This run uses the IHP SG13G2 PDK with a modified .lib file. The gates' delay, capacitance and power values were changed, so the results differ from those of the original IHP SG13G2. The other PDK files (.lef, .gds, wire RC) are unchanged.

`config.mk`:
```
export PLATFORM = ihp-sg13g2
export DESIGN_NAME = var_loader
export DESIGN_NICKNAME = d
export VERILOG_FILES = /design/src/rtl/var_loader.sv
export SDC_FILE = /design/constraint.sdc
export NUM_CORES = 1
export LEC_CHECK = 0
export BUFFER_PORTS_ARGS = -buffer_cell sg13g2_buf_2
export CAP_MARGIN = 10
export CORE_ASPECT_RATIO = 1.25
export CORE_UTILIZATION = 40
export CTS_BUF_LIST = sg13g2_buf_8
export CTS_CLUSTER_DIAMETER = 30
export CTS_CLUSTER_SIZE = 5
export DETAILED_ROUTE_END_ITERATION = 12
export LIB_FILES = /design/modified/sg13g2_stdcell_typ_1p20V_25C.lib
export PLACE_DENSITY = 0.72
export SYNTH_ARGS = -nofsm -noshare
export SYNTH_HDL_FRONTEND = slang
export SYNTH_SLANG_ARGS = --single-unit
export TNS_END_PERCENT = 5
```
`constraint.sdc`:
```
create_clock -name i_clk -period 2.88 [get_ports i_clk]
set_input_delay 0.432 -clock i_clk [delete_from_list [all_inputs] [get_ports i_clk]]
set_output_delay 0.432 -clock i_clk [all_outputs]
set_load 0.01 [all_outputs]
```
`src/rtl/var_loader.sv`:
```
// Streams i_nwords words from a valid-qualified input into consecutive SRAM addresses,
// then reports the variable size trimmed of its most-significant zero words.
module var_loader #(
   parameter int ADRBW = 20,
   parameter int WRDBW = 16,
   parameter int VARBW = 16
) (
   input  logic             i_clk,
   input  logic             i_rst_n,
   input  logic             i_start,
   input  logic [ADRBW-1:0] i_base_addr,
   input  logic [VARBW-1:0] i_nwords,
   input  logic [WRDBW-1:0] i_data,
   input  logic             i_data_valid,
   output logic             o_data_ready,
   output logic             o_wen,
   output logic [ADRBW-1:0] o_addr,
   output logic [WRDBW-1:0] o_wdata,
   output logic [VARBW-1:0] o_varsize,
   output logic             o_busy,
   output logic             o_done
);

   typedef enum logic [1:0] {S_IDLE, S_LOAD, S_FIN} state_t;

   state_t           r_state;
   state_t           w_state_nxt;
   logic [ADRBW-1:0] r_base;
   logic [VARBW-1:0] r_nwords;
   logic [VARBW-1:0] r_count;
   logic [VARBW-1:0] r_last_nz;
   logic             r_any_nz;
   logic [VARBW-1:0] r_varsize;

   logic             w_accept;
   logic             w_last;
   logic             w_nz;
   logic             w_start;

   assign w_accept = i_data_valid & (r_state == S_LOAD);
   assign w_last   = (r_count == (r_nwords - VARBW'(1)));
   assign w_nz     = (i_data != '0);
   assign w_start  = i_start & (r_state == S_IDLE);

   always_ff @(posedge i_clk or negedge i_rst_n) begin
      if (!i_rst_n) begin
         r_state <= S_IDLE;
      end else begin
         r_state <= w_state_nxt;
      end
   end

   always_comb begin
      w_state_nxt  = r_state;
      o_data_ready = 1'b0;
      o_busy       = 1'b0;
      o_done       = 1'b0;
      case (r_state)
         S_IDLE: begin
            if (i_start) begin
               w_state_nxt = (i_nwords == '0) ? S_FIN : S_LOAD;
            end
         end
         S_LOAD: begin
            o_data_ready = 1'b1;
            o_busy       = 1'b1;
            if (w_accept && w_last) begin
               w_state_nxt = S_FIN;
            end
         end
         S_FIN: begin
            o_busy      = 1'b1;
            o_done      = 1'b1;
            w_state_nxt = S_IDLE;
         end
         default: begin
            w_state_nxt = S_IDLE;
         end
      endcase
   end

   // Write port is purely combinational so the SRAM sees the word in its accept cycle.
   assign o_wen     = w_accept;
   assign o_addr    = w_accept ? (r_base + ADRBW'(r_count)) : '0;
   assign o_wdata   = w_accept ? i_data : '0;
   assign o_varsize = r_varsize;

   always_ff @(posedge i_clk or negedge i_rst_n) begin
      if (!i_rst_n) begin
         r_base    <= '0;
         r_nwords  <= '0;
         r_count   <= '0;
         r_last_nz <= '0;
         r_any_nz  <= 1'b0;
         r_varsize <= '0;
      end else if (w_start) begin
         r_base    <= i_base_addr;
         r_nwords  <= i_nwords;
         r_count   <= '0;
         r_last_nz <= '0;
         r_any_nz  <= 1'b0;
         if (i_nwords == '0) begin
            r_varsize <= '0;
         end
      end else if (w_accept) begin
         r_count <= r_count + VARBW'(1);
         if (w_nz) begin
            r_last_nz <= r_count;
            r_any_nz  <= 1'b1;
         end
         // Size is resolved on the final accept so it lands as FIN is entered.
         if (w_last) begin
            if (w_nz) begin
               r_varsize <= r_count + VARBW'(1);
            end else if (r_any_nz) begin
               r_varsize <= r_last_nz + VARBW'(1);
            end else begin
               r_varsize <= VARBW'(1);
            end
         end
      end
   end

endmodule

```
`ihp-sg13g2_excerpts/config.mk`:
```
# Excerpt of ihp-sg13g2/config.mk
# A value set with ?= is a default, which the design's own settings replace.
export DONT_USE_CELLS += \
sg13g2_lgcp_1 \
sg13g2_sighold \
sg13g2_slgcp_1 \
sg13g2_dfrbp_2
export MIN_ROUTING_LAYER    ?= Metal2
export MAX_ROUTING_LAYER    ?= Metal5
```
`ihp-sg13g2_excerpts/tech.lef`:
```
# Excerpt of ihp-sg13g2/lef/sg13g2_tech.lef
LAYER Metal2
  TYPE ROUTING ;
  DIRECTION VERTICAL ;
  PITCH 0.48 ;
  WIDTH 0.20 ;
END Metal2
LAYER Metal3
  TYPE ROUTING ;
  DIRECTION HORIZONTAL ;
  PITCH 0.42 ;
  WIDTH 0.20 ;
END Metal3
LAYER Metal4
  TYPE ROUTING ;
  DIRECTION VERTICAL ;
  PITCH 0.48 ;
  WIDTH 0.20 ;
END Metal4
LAYER Metal5
  TYPE ROUTING ;
  DIRECTION HORIZONTAL ;
  PITCH 0.42 ;
  WIDTH 0.20 ;
END Metal5
# Excerpt of ihp-sg13g2/lef/sg13g2_stdcell.lef
SITE CoreSite
  CLASS CORE ;
  SIZE 0.48 BY 3.78 ;
END CoreSite
```
`ihp-sg13g2_excerpts/setRC.tcl`:
```
# Excerpt of ihp-sg13g2/setRC.tcl
# Resistance in kohm and capacitance in pF, per um of wire. Final timing uses extracted values instead.
set_layer_rc -layer Metal2 -resistance 2.53519E-03 -capacitance 1.69121E-04
set_layer_rc -layer Metal3 -resistance 1.54329E-03 -capacitance 1.82832E-04
set_layer_rc -layer Metal4 -resistance 6.31424E-04 -capacitance 1.66454E-04
set_layer_rc -layer Metal5 -resistance 6.84051E-04 -capacitance 8.57431E-05
set_wire_rc -signal -resistance 2.07259E-03 -capacitance 1.73072E-04
set_wire_rc -clock -resistance 2.48603E-03 -capacitance 1.44812E-04
```
`ihp-sg13g2_excerpts/modified/cells.lib`:
```
/* Modified .lib (not the original IHP SG13G2 values) */
/* An excerpt, not the whole library; the values are the modified ones that the flow read. It holds,
   for a selection of cell families, the type with the most instances after synthesis. Some cells of
   the worst setup path after layout are included. Delay tables are given for some arcs of that
   path, cut to the rows and columns near its slews and loads. Of an arc's conditions, only those
   that set its delay on the path are kept. The other tables are samples, cut to their first index
   points. Other cells, attributes and tables are omitted. */
/* /design/modified/sg13g2_stdcell_typ_1p20V_25C.lib (modified) */
library (sg13g2_stdcell_typ_1p20V_25C) {
  delay_model : table_lookup;
  capacitive_load_unit (1,pf);
  leakage_power_unit : "1pW";
  time_unit : "1ns";
  voltage_unit : "1V";
  nom_voltage : 1.2;
  power_lut_template (POWER_7x7ds1) {
    variable_1 : input_transition_time;
    variable_2 : total_output_net_capacitance;
  }
  lu_table_template (TIMING_DELAY_7x7ds1) {
    variable_1 : input_net_transition;
    variable_2 : total_output_net_capacitance;
  }
  power_lut_template (passive_POWER_7x1ds1) {
    variable_1 : input_transition_time;
  }
  cell (sg13g2_a21oi_1) {
    area : 9.072;
    cell_leakage_power : 124.78;
    pin (Y) {
      direction : "output";
      function : "!((A1*A2)+B1)";
      max_capacitance : 0.3;
      timing () {
        related_pin : "A1";
        timing_sense : negative_unate;
        timing_type : combinational;
        cell_rise (TIMING_DELAY_7x7ds1) {
          index_1 ("0.0186, 0.0966, 0.174");
          index_2 ("0.001, 0.0234");
          values ( \
            "0.0562922, 0.214444", \
            "0.0871774, 0.253394", \
            "0.104084, 0.286142" \
          );
        }
      }
    }
    pin (A1) {
      direction : "input";
      capacitance : 0.00304406;
    }
    pin (A2) {
      direction : "input";
      capacitance : 0.00307998;
    }
    pin (B1) {
      direction : "input";
      capacitance : 0.00290707;
    }
  }
  cell (sg13g2_and2_1) {
    area : 9.072;
    cell_leakage_power : 94.9509;
    pin (X) {
      direction : "output";
      function : "(A*B)";
      max_capacitance : 0.3;
      timing () {
        related_pin : "B";
        timing_sense : positive_unate;
        timing_type : combinational;
        cell_rise (TIMING_DELAY_7x7ds1) {
          index_1 ("0.0186, 0.0966, 0.174, 0.3294");
          index_2 ("0.001, 0.0234");
          values ( \
            "0.131099, 0.258458", \
            "0.188297, 0.317116", \
            "0.227291, 0.358326", \
            "0.283538, 0.419243" \
          );
        }
      }
    }
    pin (A) {
      direction : "input";
      capacitance : 0.00266969;
    }
    pin (B) {
      direction : "input";
      capacitance : 0.00266293;
    }
  }
  cell (sg13g2_buf_1) {
    area : 7.2576;
    cell_leakage_power : 92.6663;
    pin (X) {
      direction : "output";
      function : "A";
      max_capacitance : 0.3;
    }
    pin (A) {
      direction : "input";
      capacitance : 0.00255763;
    }
  }
  cell (sg13g2_buf_2) {
    area : 9.072;
    pin (X) {
      direction : "output";
      function : "A";
      max_capacitance : 0.6;
      timing () {
        related_pin : "A";
        timing_sense : positive_unate;
        timing_type : combinational;
        cell_fall (TIMING_DELAY_7x7ds1) {
          index_1 ("0.0186, 0.0966, 0.174, 0.3294");
          index_2 ("0.001, 0.0468");
          values ( \
            "0.0915716, 0.183852", \
            "0.145993, 0.240224", \
            "0.181773, 0.27886", \
            "0.232251, 0.336475" \
          );
        }
      }
    }
    pin (A) {
      direction : "input";
      capacitance : 0.00295976;
    }
  }
  cell (sg13g2_dfrbpq_1) {
    area : 48.9888;
    cell_leakage_power : 428.833;
    pin (Q) {
      direction : "output";
      function : "IQ";
      max_capacitance : 0.3;
      timing () {
        related_pin : "CLK";
        timing_sense : non_unate;
        timing_type : rising_edge;
        cell_rise (TIMING_DELAY_7x7ds1) {
          index_1 ("0.0186, 0.0966, 0.174");
          index_2 ("0.001, 0.0234, 0.039");
          values ( \
            "0.189138, 0.268083, 0.320495", \
            "0.234598, 0.314239, 0.366792", \
            "0.265658, 0.345152, 0.397692" \
          );
        }
      }
    }
    pin (CLK) {
      direction : "input";
      capacitance : 0.00285277;
      internal_power () {
        rise_power (passive_POWER_7x1ds1) {
          index_1 ("0.0186, 0.0966, 0.174");
          values ( \
            "0.020768, 0.0200417, 0.0200914" \
          );
        }
      }
    }
    pin (D) {
      direction : "input";
      capacitance : 0.00146221;
    }
    pin (RESET_B) {
      direction : "input";
      capacitance : 0.00523926;
    }
    ff (IQ,IQN) {
      clear : "RESET_B'";
      clocked_on : "CLK";
      next_state : "D";
    }
  }
  cell (sg13g2_inv_1) {
    area : 5.4432;
    cell_leakage_power : 63.6332;
    pin (Y) {
      direction : "output";
      function : "!(A)";
      max_capacitance : 0.3;
      timing () {
        related_pin : "A";
        timing_sense : negative_unate;
        timing_type : combinational;
        cell_rise (TIMING_DELAY_7x7ds1) {
          index_1 ("0.0186, 0.0966");
          index_2 ("0.001, 0.0234, 0.039");
          values ( \
            "0.024472, 0.101027, 0.152483", \
            "0.0474017, 0.151581, 0.205087" \
          );
        }
      }
    }
    pin (A) {
      direction : "input";
      capacitance : 0.00237998;
    }
  }
  cell (sg13g2_mux2_1) {
    area : 18.144;
    cell_leakage_power : 150.267;
    pin (X) {
      direction : "output";
      function : "(!S*A0)+(S*A1)";
      max_capacitance : 0.3;
      timing () {
        related_pin : "S";
        timing_sense : negative_unate;
        timing_type : combinational;
        when : "(A0 * !A1)";
        cell_fall (TIMING_DELAY_7x7ds1) {
          index_1 ("0.0966, 0.174");
          index_2 ("0.001, 0.0234");
          values ( \
            "0.190911, 0.264177", \
            "0.214525, 0.28766" \
          );
        }
      }
      internal_power () {
        related_pin : "S";
        rise_power (POWER_7x7ds1) {
          index_1 ("0.0186, 0.0966, 0.174");
          index_2 ("0.001, 0.0234, 0.039");
          values ( \
            "0.0142505, 0.0148481, 0.0148912", \
            "0.0141071, 0.0146744, 0.0147661", \
            "0.0140581, 0.0145142, 0.0146109" \
          );
        }
      }
    }
    pin (A0) {
      direction : "input";
      capacitance : 0.00250249;
    }
    pin (A1) {
      direction : "input";
      capacitance : 0.00259615;
    }
    pin (S) {
      direction : "input";
      capacitance : 0.00454528;
    }
  }
  cell (sg13g2_nand2_1) {
    area : 7.2576;
    cell_leakage_power : 80.4331;
    pin (Y) {
      direction : "output";
      function : "!(A*B)";
      max_capacitance : 0.3;
      timing () {
        related_pin : "A";
        timing_sense : negative_unate;
        timing_type : combinational;
        cell_rise (TIMING_DELAY_7x7ds1) {
          index_1 ("0.0186, 0.0966, 0.174");
          index_2 ("0.001, 0.0234");
          values ( \
            "0.0304421, 0.116393", \
            "0.0585655, 0.173547", \
            "0.0726003, 0.218833" \
          );
        }
      }
    }
    pin (A) {
      direction : "input";
      capacitance : 0.00265506;
    }
    pin (B) {
      direction : "input";
      capacitance : 0.00273987;
    }
  }
  cell (sg13g2_nor2_1) {
    area : 7.2576;
    cell_leakage_power : 45.6079;
    pin (Y) {
      direction : "output";
      function : "!(A+B)";
      max_capacitance : 0.3;
      timing () {
        related_pin : "A";
        timing_sense : negative_unate;
        timing_type : combinational;
        cell_rise (TIMING_DELAY_7x7ds1) {
          index_1 ("0.0186, 0.0966, 0.174");
          index_2 ("0.001, 0.0234, 0.039");
          values ( \
            "0.0411089, 0.169459, 0.257442", \
            "0.0642984, 0.199959, 0.288239", \
            "0.0768986, 0.226572, 0.315977" \
          );
        }
      }
    }
    pin (A) {
      direction : "input";
      capacitance : 0.00258458;
    }
    pin (B) {
      direction : "input";
      capacitance : 0.0024812;
    }
  }
  cell (sg13g2_o21ai_1) {
    area : 9.072;
    cell_leakage_power : 135.505;
    pin (Y) {
      direction : "output";
      function : "!((A1+A2)*B1)";
      max_capacitance : 0.3;
      timing () {
        related_pin : "A1";
        timing_sense : negative_unate;
        timing_type : combinational;
        cell_fall (TIMING_DELAY_7x7ds1) {
          index_1 ("0.0966, 0.174, 0.3294, 0.6408");
          index_2 ("0.001, 0.0234, 0.039");
          values ( \
            "0.102497, 0.247177, 0.338429", \
            "0.12584, 0.288817, 0.383674", \
            "0.156058, 0.356369, 0.461931", \
            "0.192629, 0.459841, 0.587817" \
          );
        }
      }
    }
    pin (A1) {
      direction : "input";
      capacitance : 0.00296696;
    }
    pin (A2) {
      direction : "input";
      capacitance : 0.00293973;
    }
    pin (B1) {
      direction : "input";
      capacitance : 0.00282447;
    }
  }
  cell (sg13g2_or2_1) {
    area : 9.072;
    cell_leakage_power : 86.1713;
    pin (X) {
      direction : "output";
      function : "(A+B)";
      max_capacitance : 0.3;
      timing () {
        related_pin : "A";
        timing_sense : positive_unate;
        timing_type : combinational;
        cell_rise (TIMING_DELAY_7x7ds1) {
          index_1 ("0.0186, 0.0966, 0.174");
          index_2 ("0.001, 0.0234, 0.039");
          values ( \
            "0.0975144, 0.21165, 0.286789", \
            "0.161808, 0.276848, 0.352079", \
            "0.20327, 0.319815, 0.394975" \
          );
        }
      }
    }
    pin (A) {
      direction : "input";
      capacitance : 0.00202437;
    }
    pin (B) {
      direction : "input";
      capacitance : 0.00188364;
    }
  }
  cell (sg13g2_xnor2_1) {
    area : 14.5152;
    cell_leakage_power : 130.494;
    pin (Y) {
      direction : "output";
      function : "!(A^B)";
      max_capacitance : 0.3;
      timing () {
        related_pin : "A";
        timing_sense : non_unate;
        timing_type : combinational;
        cell_rise (TIMING_DELAY_7x7ds1) {
          index_1 ("0.0186, 0.0966, 0.174");
          index_2 ("0.001, 0.0234");
          values ( \
            "0.0881217, 0.301992", \
            "0.132739, 0.354104", \
            "0.160456, 0.399115" \
          );
        }
      }
      internal_power () {
        related_pin : "B";
        rise_power (POWER_7x7ds1) {
          index_1 ("0.0186, 0.0966");
          index_2 ("0.001, 0.0234");
          values ( \
            "0.0112161, 0.0111695", \
            "0.0107406, 0.0109629" \
          );
        }
      }
    }
    pin (A) {
      direction : "input";
      capacitance : 0.00466609;
    }
    pin (B) {
      direction : "input";
      capacitance : 0.0042233;
    }
  }
}
```
(results with the modified .lib)
# Use of the excerpt's cells after synthesis
[synth_cell_usage]
columns = ["cell", "count", "area_um2"]
rows = [
  ["dfrbpq_1", 87, 4262.0],
  ["nand2_1", 85, 616.9],
  ["nor2_1", 64, 464.5],
  ["xnor2_1", 54, 783.8],
  ["mux2_1", 53, 961.6],
  ["o21ai_1", 46, 417.3],
  ["buf_1", 33, 239.5],
  ["and2_1", 30, 272.2],
  ["a21oi_1", 19, 172.4],
  ["inv_1", 17, 92.5],
  ["or2_1", 10, 90.7],
  ["buf_2", 9, 81.6],
  ["other types (22)", 149, 1796.0],
  ["all cells", 656, 10251.1],
]

# Worst setup path after layout, arc by arc
# Extracted parasitics: loads include the wires, and delays are computed at the effective capacitance, not at the whole load.
[layout_launch]
path_type = "register to output"
launch_clk_at_ns = 0.3883
[layout_path_arcs]
columns = ["cell", "pins", "edges", "wire_delay_in_ns", "in_slew_ns", "fanout", "load_pF", "cell_delay_ns", "t_out_ns"]
rows = [
  ["dfrbpq_1", "CLK->Q", "rise->rise", 0.0000, 0.0561, 6, 0.0268, 0.3015, 0.6898],
  ["a22oi_1", "B1->Y", "rise->fall", 0.0003, 0.1385, 1, 0.0057, 0.1170, 0.8070],
  ["o21ai_1", "A1->Y", "fall->rise", 0.0000, 0.0845, 2, 0.0067, 0.1840, 0.9911],
  ["and2_1", "B->X", "rise->rise", 0.0000, 0.1481, 1, 0.0045, 0.2346, 1.2258],
  ["a221oi_1", "B1->Y", "rise->fall", 0.0000, 0.0634, 1, 0.0035, 0.0900, 1.3158],
  ["buf_2", "A->X", "fall->fall", 0.0000, 0.0951, 3, 0.0254, 0.1947, 1.5105],
  ["o21ai_1", "A2->Y", "fall->rise", 0.0008, 0.0782, 3, 0.0148, 0.2536, 1.7649],
  ["o21ai_1", "A1->Y", "rise->fall", 0.0001, 0.2492, 1, 0.0041, 0.1657, 1.9307],
  ["buf_2", "A->X", "fall->fall", 0.0000, 0.0979, 5, 0.0260, 0.1977, 2.1285],
  ["a21oi_1", "A1->Y", "fall->rise", 0.0007, 0.0797, 1, 0.0070, 0.1246, 2.2538],
  ["mux2_1", "S->X", "rise->fall", 0.0001, 0.1100, 1, 0.0044, 0.2060, 2.4598],
  ["buf_2", "A->X", "fall->fall", 0.0000, 0.0432, 1, 0.0142, 0.1353, 2.5952],
]
[layout_capture]
t_arrival_ns = 2.5954
t_required_ns = 2.4480
slack_ns = -0.1474

(results with the modified .lib)
==> results.toml <==
[worst_setup_path]
critPathMaxStageDelay_ns = 0.30
endpoint_kind = "primary output"
cp.required_ns = 2.45
crit-reg2reg-launch = "r_count[2]"
worstReg2RegEnd = "o_varsize[5]"
r2r_setup_slack_ns = 0.32
cp_slowest_cell = "dfrbpq_1"
critPathMaxFanout = 6
path_cells = "a22oi_1 > o21ai_1 > and2_1 > a221oi_1 > buf_2 > o21ai_1 > o21ai_1 > buf_2 > a21oi_1 > mux2_1 > buf_2"
cp.arrival_ns = 2.60
startpoint_type = "flop"
r2r_cells = 10
criticalPathCategory = "flop to primary output"

[synth]
synth-seq-cells = 87
synthDistinctLibCells = 34
synthSimpleGateAreaFrac_pct = 23.13
yosysSeqAreaShare_pct = 41.58
yosysWarnings = 1
synthXorXnorAreaFrac_pct = 11.61
syn_area_um2 = 10250
syn-num-nets = 712
syn_area_per_cell_um2 = 15.63
synth-compound-area-share_pct = 8.989
synth_comb_area_leader = "simple AND/OR/NAND/NOR gates"
synth_mux_area_share_pct = 9.381
syn_inst = 656
ys.flop_type = "dfrbpq_1"

[route]
metal4_wirelength_um = 599
drtAntennaViolNets = 0
routed_via_density = 5.866
drt-metal2-wl_um = 11020
totalWireLength_um = 20260
drt-wirelength-per-cell_um = 24.47
routed-wl-metal3_um = 8639
num_vias = 4857
drtIter0Drc = 188
drc = 0
dr.pass1.iters = 4

[sta]
relSlewSlack_pct = 85.36
hold_violations = 0
worstMarginPinSlew_ns = 0.3672
fin_ws_ns = -0.1474
final_max_slew_viol_count = 0
fin_crit_ns = 3.027
fin_crit_sh_pct = 105.1
fmax_ghz = 0.3303
fin_skew_ns = 0.01075
finalSetupViolCount = 7
grt_setup_unrepaired = "true"
drv_fanout = 1

[place]
gp_routability_congestion = 0.5363
dp_hpwl_um = 16420
io_buffers = 111
dpl_cell_area_um2 = 11320
dp_slack_ns = 0.01777

[cts]
cts.sinks = 87
htree_levels = 4
postCtsHoldBufs = 0
numCtsBuffers = 17
cts_max_path_buffers = 2
cts_tree = "done"
cts_root_buf = "buf_8"
clock_latency_ns = 0.39
clk_pin_slew_ns = 0.06

[floorplan]
die_w_um = 178.2
die-area_um2 = 38130
ios = 112
nWellTaps = 0
start_util_pct = 41.36
core_area_um2 = 24790
die_h_um = 214.0
row_count = 46

[outcome]
violations = "max-fanout violations, negative setup slack"
outcome = "complete, but fails checks"

[finish]
final_area_um2 = 11910
fillers = 1471
drive_gt1_share_pct = 18.12
synthToLayoutAreaGrowth_pct = 16.18
register_area_um2 = 4271
fin_util_pct = 48.05
layout_common_cells = "114 x buf_2, 84 x nand2_1, 82 x dfrbpq_1, 79 x buf_1, 64 x nor2_1"
multi_input_area_um2 = 5456
final_common_cell = "buf_2"
antenna_cells = 0
nNetsFinal = 877

[power]
netSwitchingPower_uw = 646.4
power_frac_seq_pct = 65.9
p_leak_uw = 0.6926
comb_power_share_pct = 12.4
power_frac_clock_pct = 21.6
worst_ir_drop_vdd_mv = 4.471
total_power_uw = 4982
switching_share_pct = 12.97
p_per_area_nw_per_um2 = 418.3
p_int_uw = 4335

[grt]
grt_pass1_vias = 4875
grtUsageTotal_pct = 7.216
antenna_found_initial = 0
grt_overflow = 0
grt_pass1_wl_um = 31560
grt_max_degree = 17

[hold_path]
hold_start = "i_base_addr[11]"
holdPathEnd = "r_base[11]"
hold_path_depth = 3
hp-class = "input port to flop"

[job]
cap_violations = 0
power by group through the flow:
stage / logic (uW) / registers [uW] / clock network [uW]
detailed placement: 607 / 3330 / 0
floorplan: 462 / 3300 / 0
finish: 620 / 3280 / 1080
global placement: 604 / 3320 / 0
global route: 678 / 3290 / 1140
CTS: 616 / 3280 / 1090
area by class of cell:
| type | instances | share of cell area [%] |
|---|---|---|
| clock inverters | 9 | 0.4113 |
| multi-input cells | 503 | 45.81 |
| flip-flops and latches | 87 | 35.86 |
| repair buffers | 194 | 13.70 |
| inverters | 18 | 0.8531 |
| clock buffers | 17 | 3.367 |
sequential cells by signal, summed over array words and instances, names as in the netlist:
signal	flops
o_varsize	16
r_any_nz	1
r_base	20
r_count	16
r_last_nz	16
r_nwords	16
r_state	2
layer usage:
metal / up-vias / track usage, % / part of all wire (%)
Metal1: 2616 / - / -
Metal2: 2157 / 18.15 / 54
Metal5: - / 0 / 0
Metal4: 0 / 0 / 3.0
Metal3: 84 / 11.37 / 43
worst max-delay path by stage:
stage | start | to | depth (start not counted)
finish | r_base[4] | o_addr[19] | 11
global placement | r_base[0] | o_addr[19] | 9
global route | r_base[4] | o_addr[19] | 11
CTS | r_count[0] | o_addr[12] | 11
detailed placement | r_base[0] | o_addr[19] | 9
floorplan | r_count[3] | o_addr[15] | 10
synth_stat cells, types with 5 or more instances:
cell type	count	area, um2
nor2_1	64	464.5
nor4_1	13	141.5
xor2_1	28	406.4
nand3_1	25	226.8
xnor2_1	54	783.8
nand4_1	11	119.8
nor3_1	13	117.9
a21o_1	13	165.1
a21oi_1	19	172.4
nor2b_1	5	45.36
a221oi_1	5	72.58
mux2_1	53	961.6
and2_1	30	272.2
o21ai_1	46	417.3
buf_2	9	81.65
nand2_1	85	616.9
inv_1	17	92.53
and3_1	7	88.91
a22oi_1	6	65.09
dfrbpq_1	87	4262
buf_1	33	239.5
or2_1	10	90.72
metrics by stage:
stage / TNS (ns) / hold slack, ns / cells
detailed placement: 0 / 0.3657 / 789
global route: -2.876 / 0.2429 / 828
CTS: -0.6427 / 0.2523 / 825
floorplan: 0 / 0.3445 / 656
global placement: 0 / 0.3571 / 789
finish: -0.7210 / 0.2696 / 828
worst max-delay path: cells and delay by family (launching register included):
| family | cells | cell delay [ns] |
|---|---|---|
| flops | 1 | 0.30 |
| simple gates | 1 | 0.23 |
| buf+inv | 3 | 0.53 |
| mux | 1 | 0.21 |
| compound gates | 6 | 0.93 |
cells by family after synthesis:
logic type	after synthesis
xor gates and xnor gates	82
DFF	87
AOI/OAI and AO/OA	91
buffers and inverters	66
and+or+nand+nor	277
muxes	53
repair_timing:
item	CTS	global route
pin swaps	14	5
gates resized for setup	7	4
endpoints found under the setup margin	10	27
setup buffers	10	3
(Power assumes the default switching activity.)
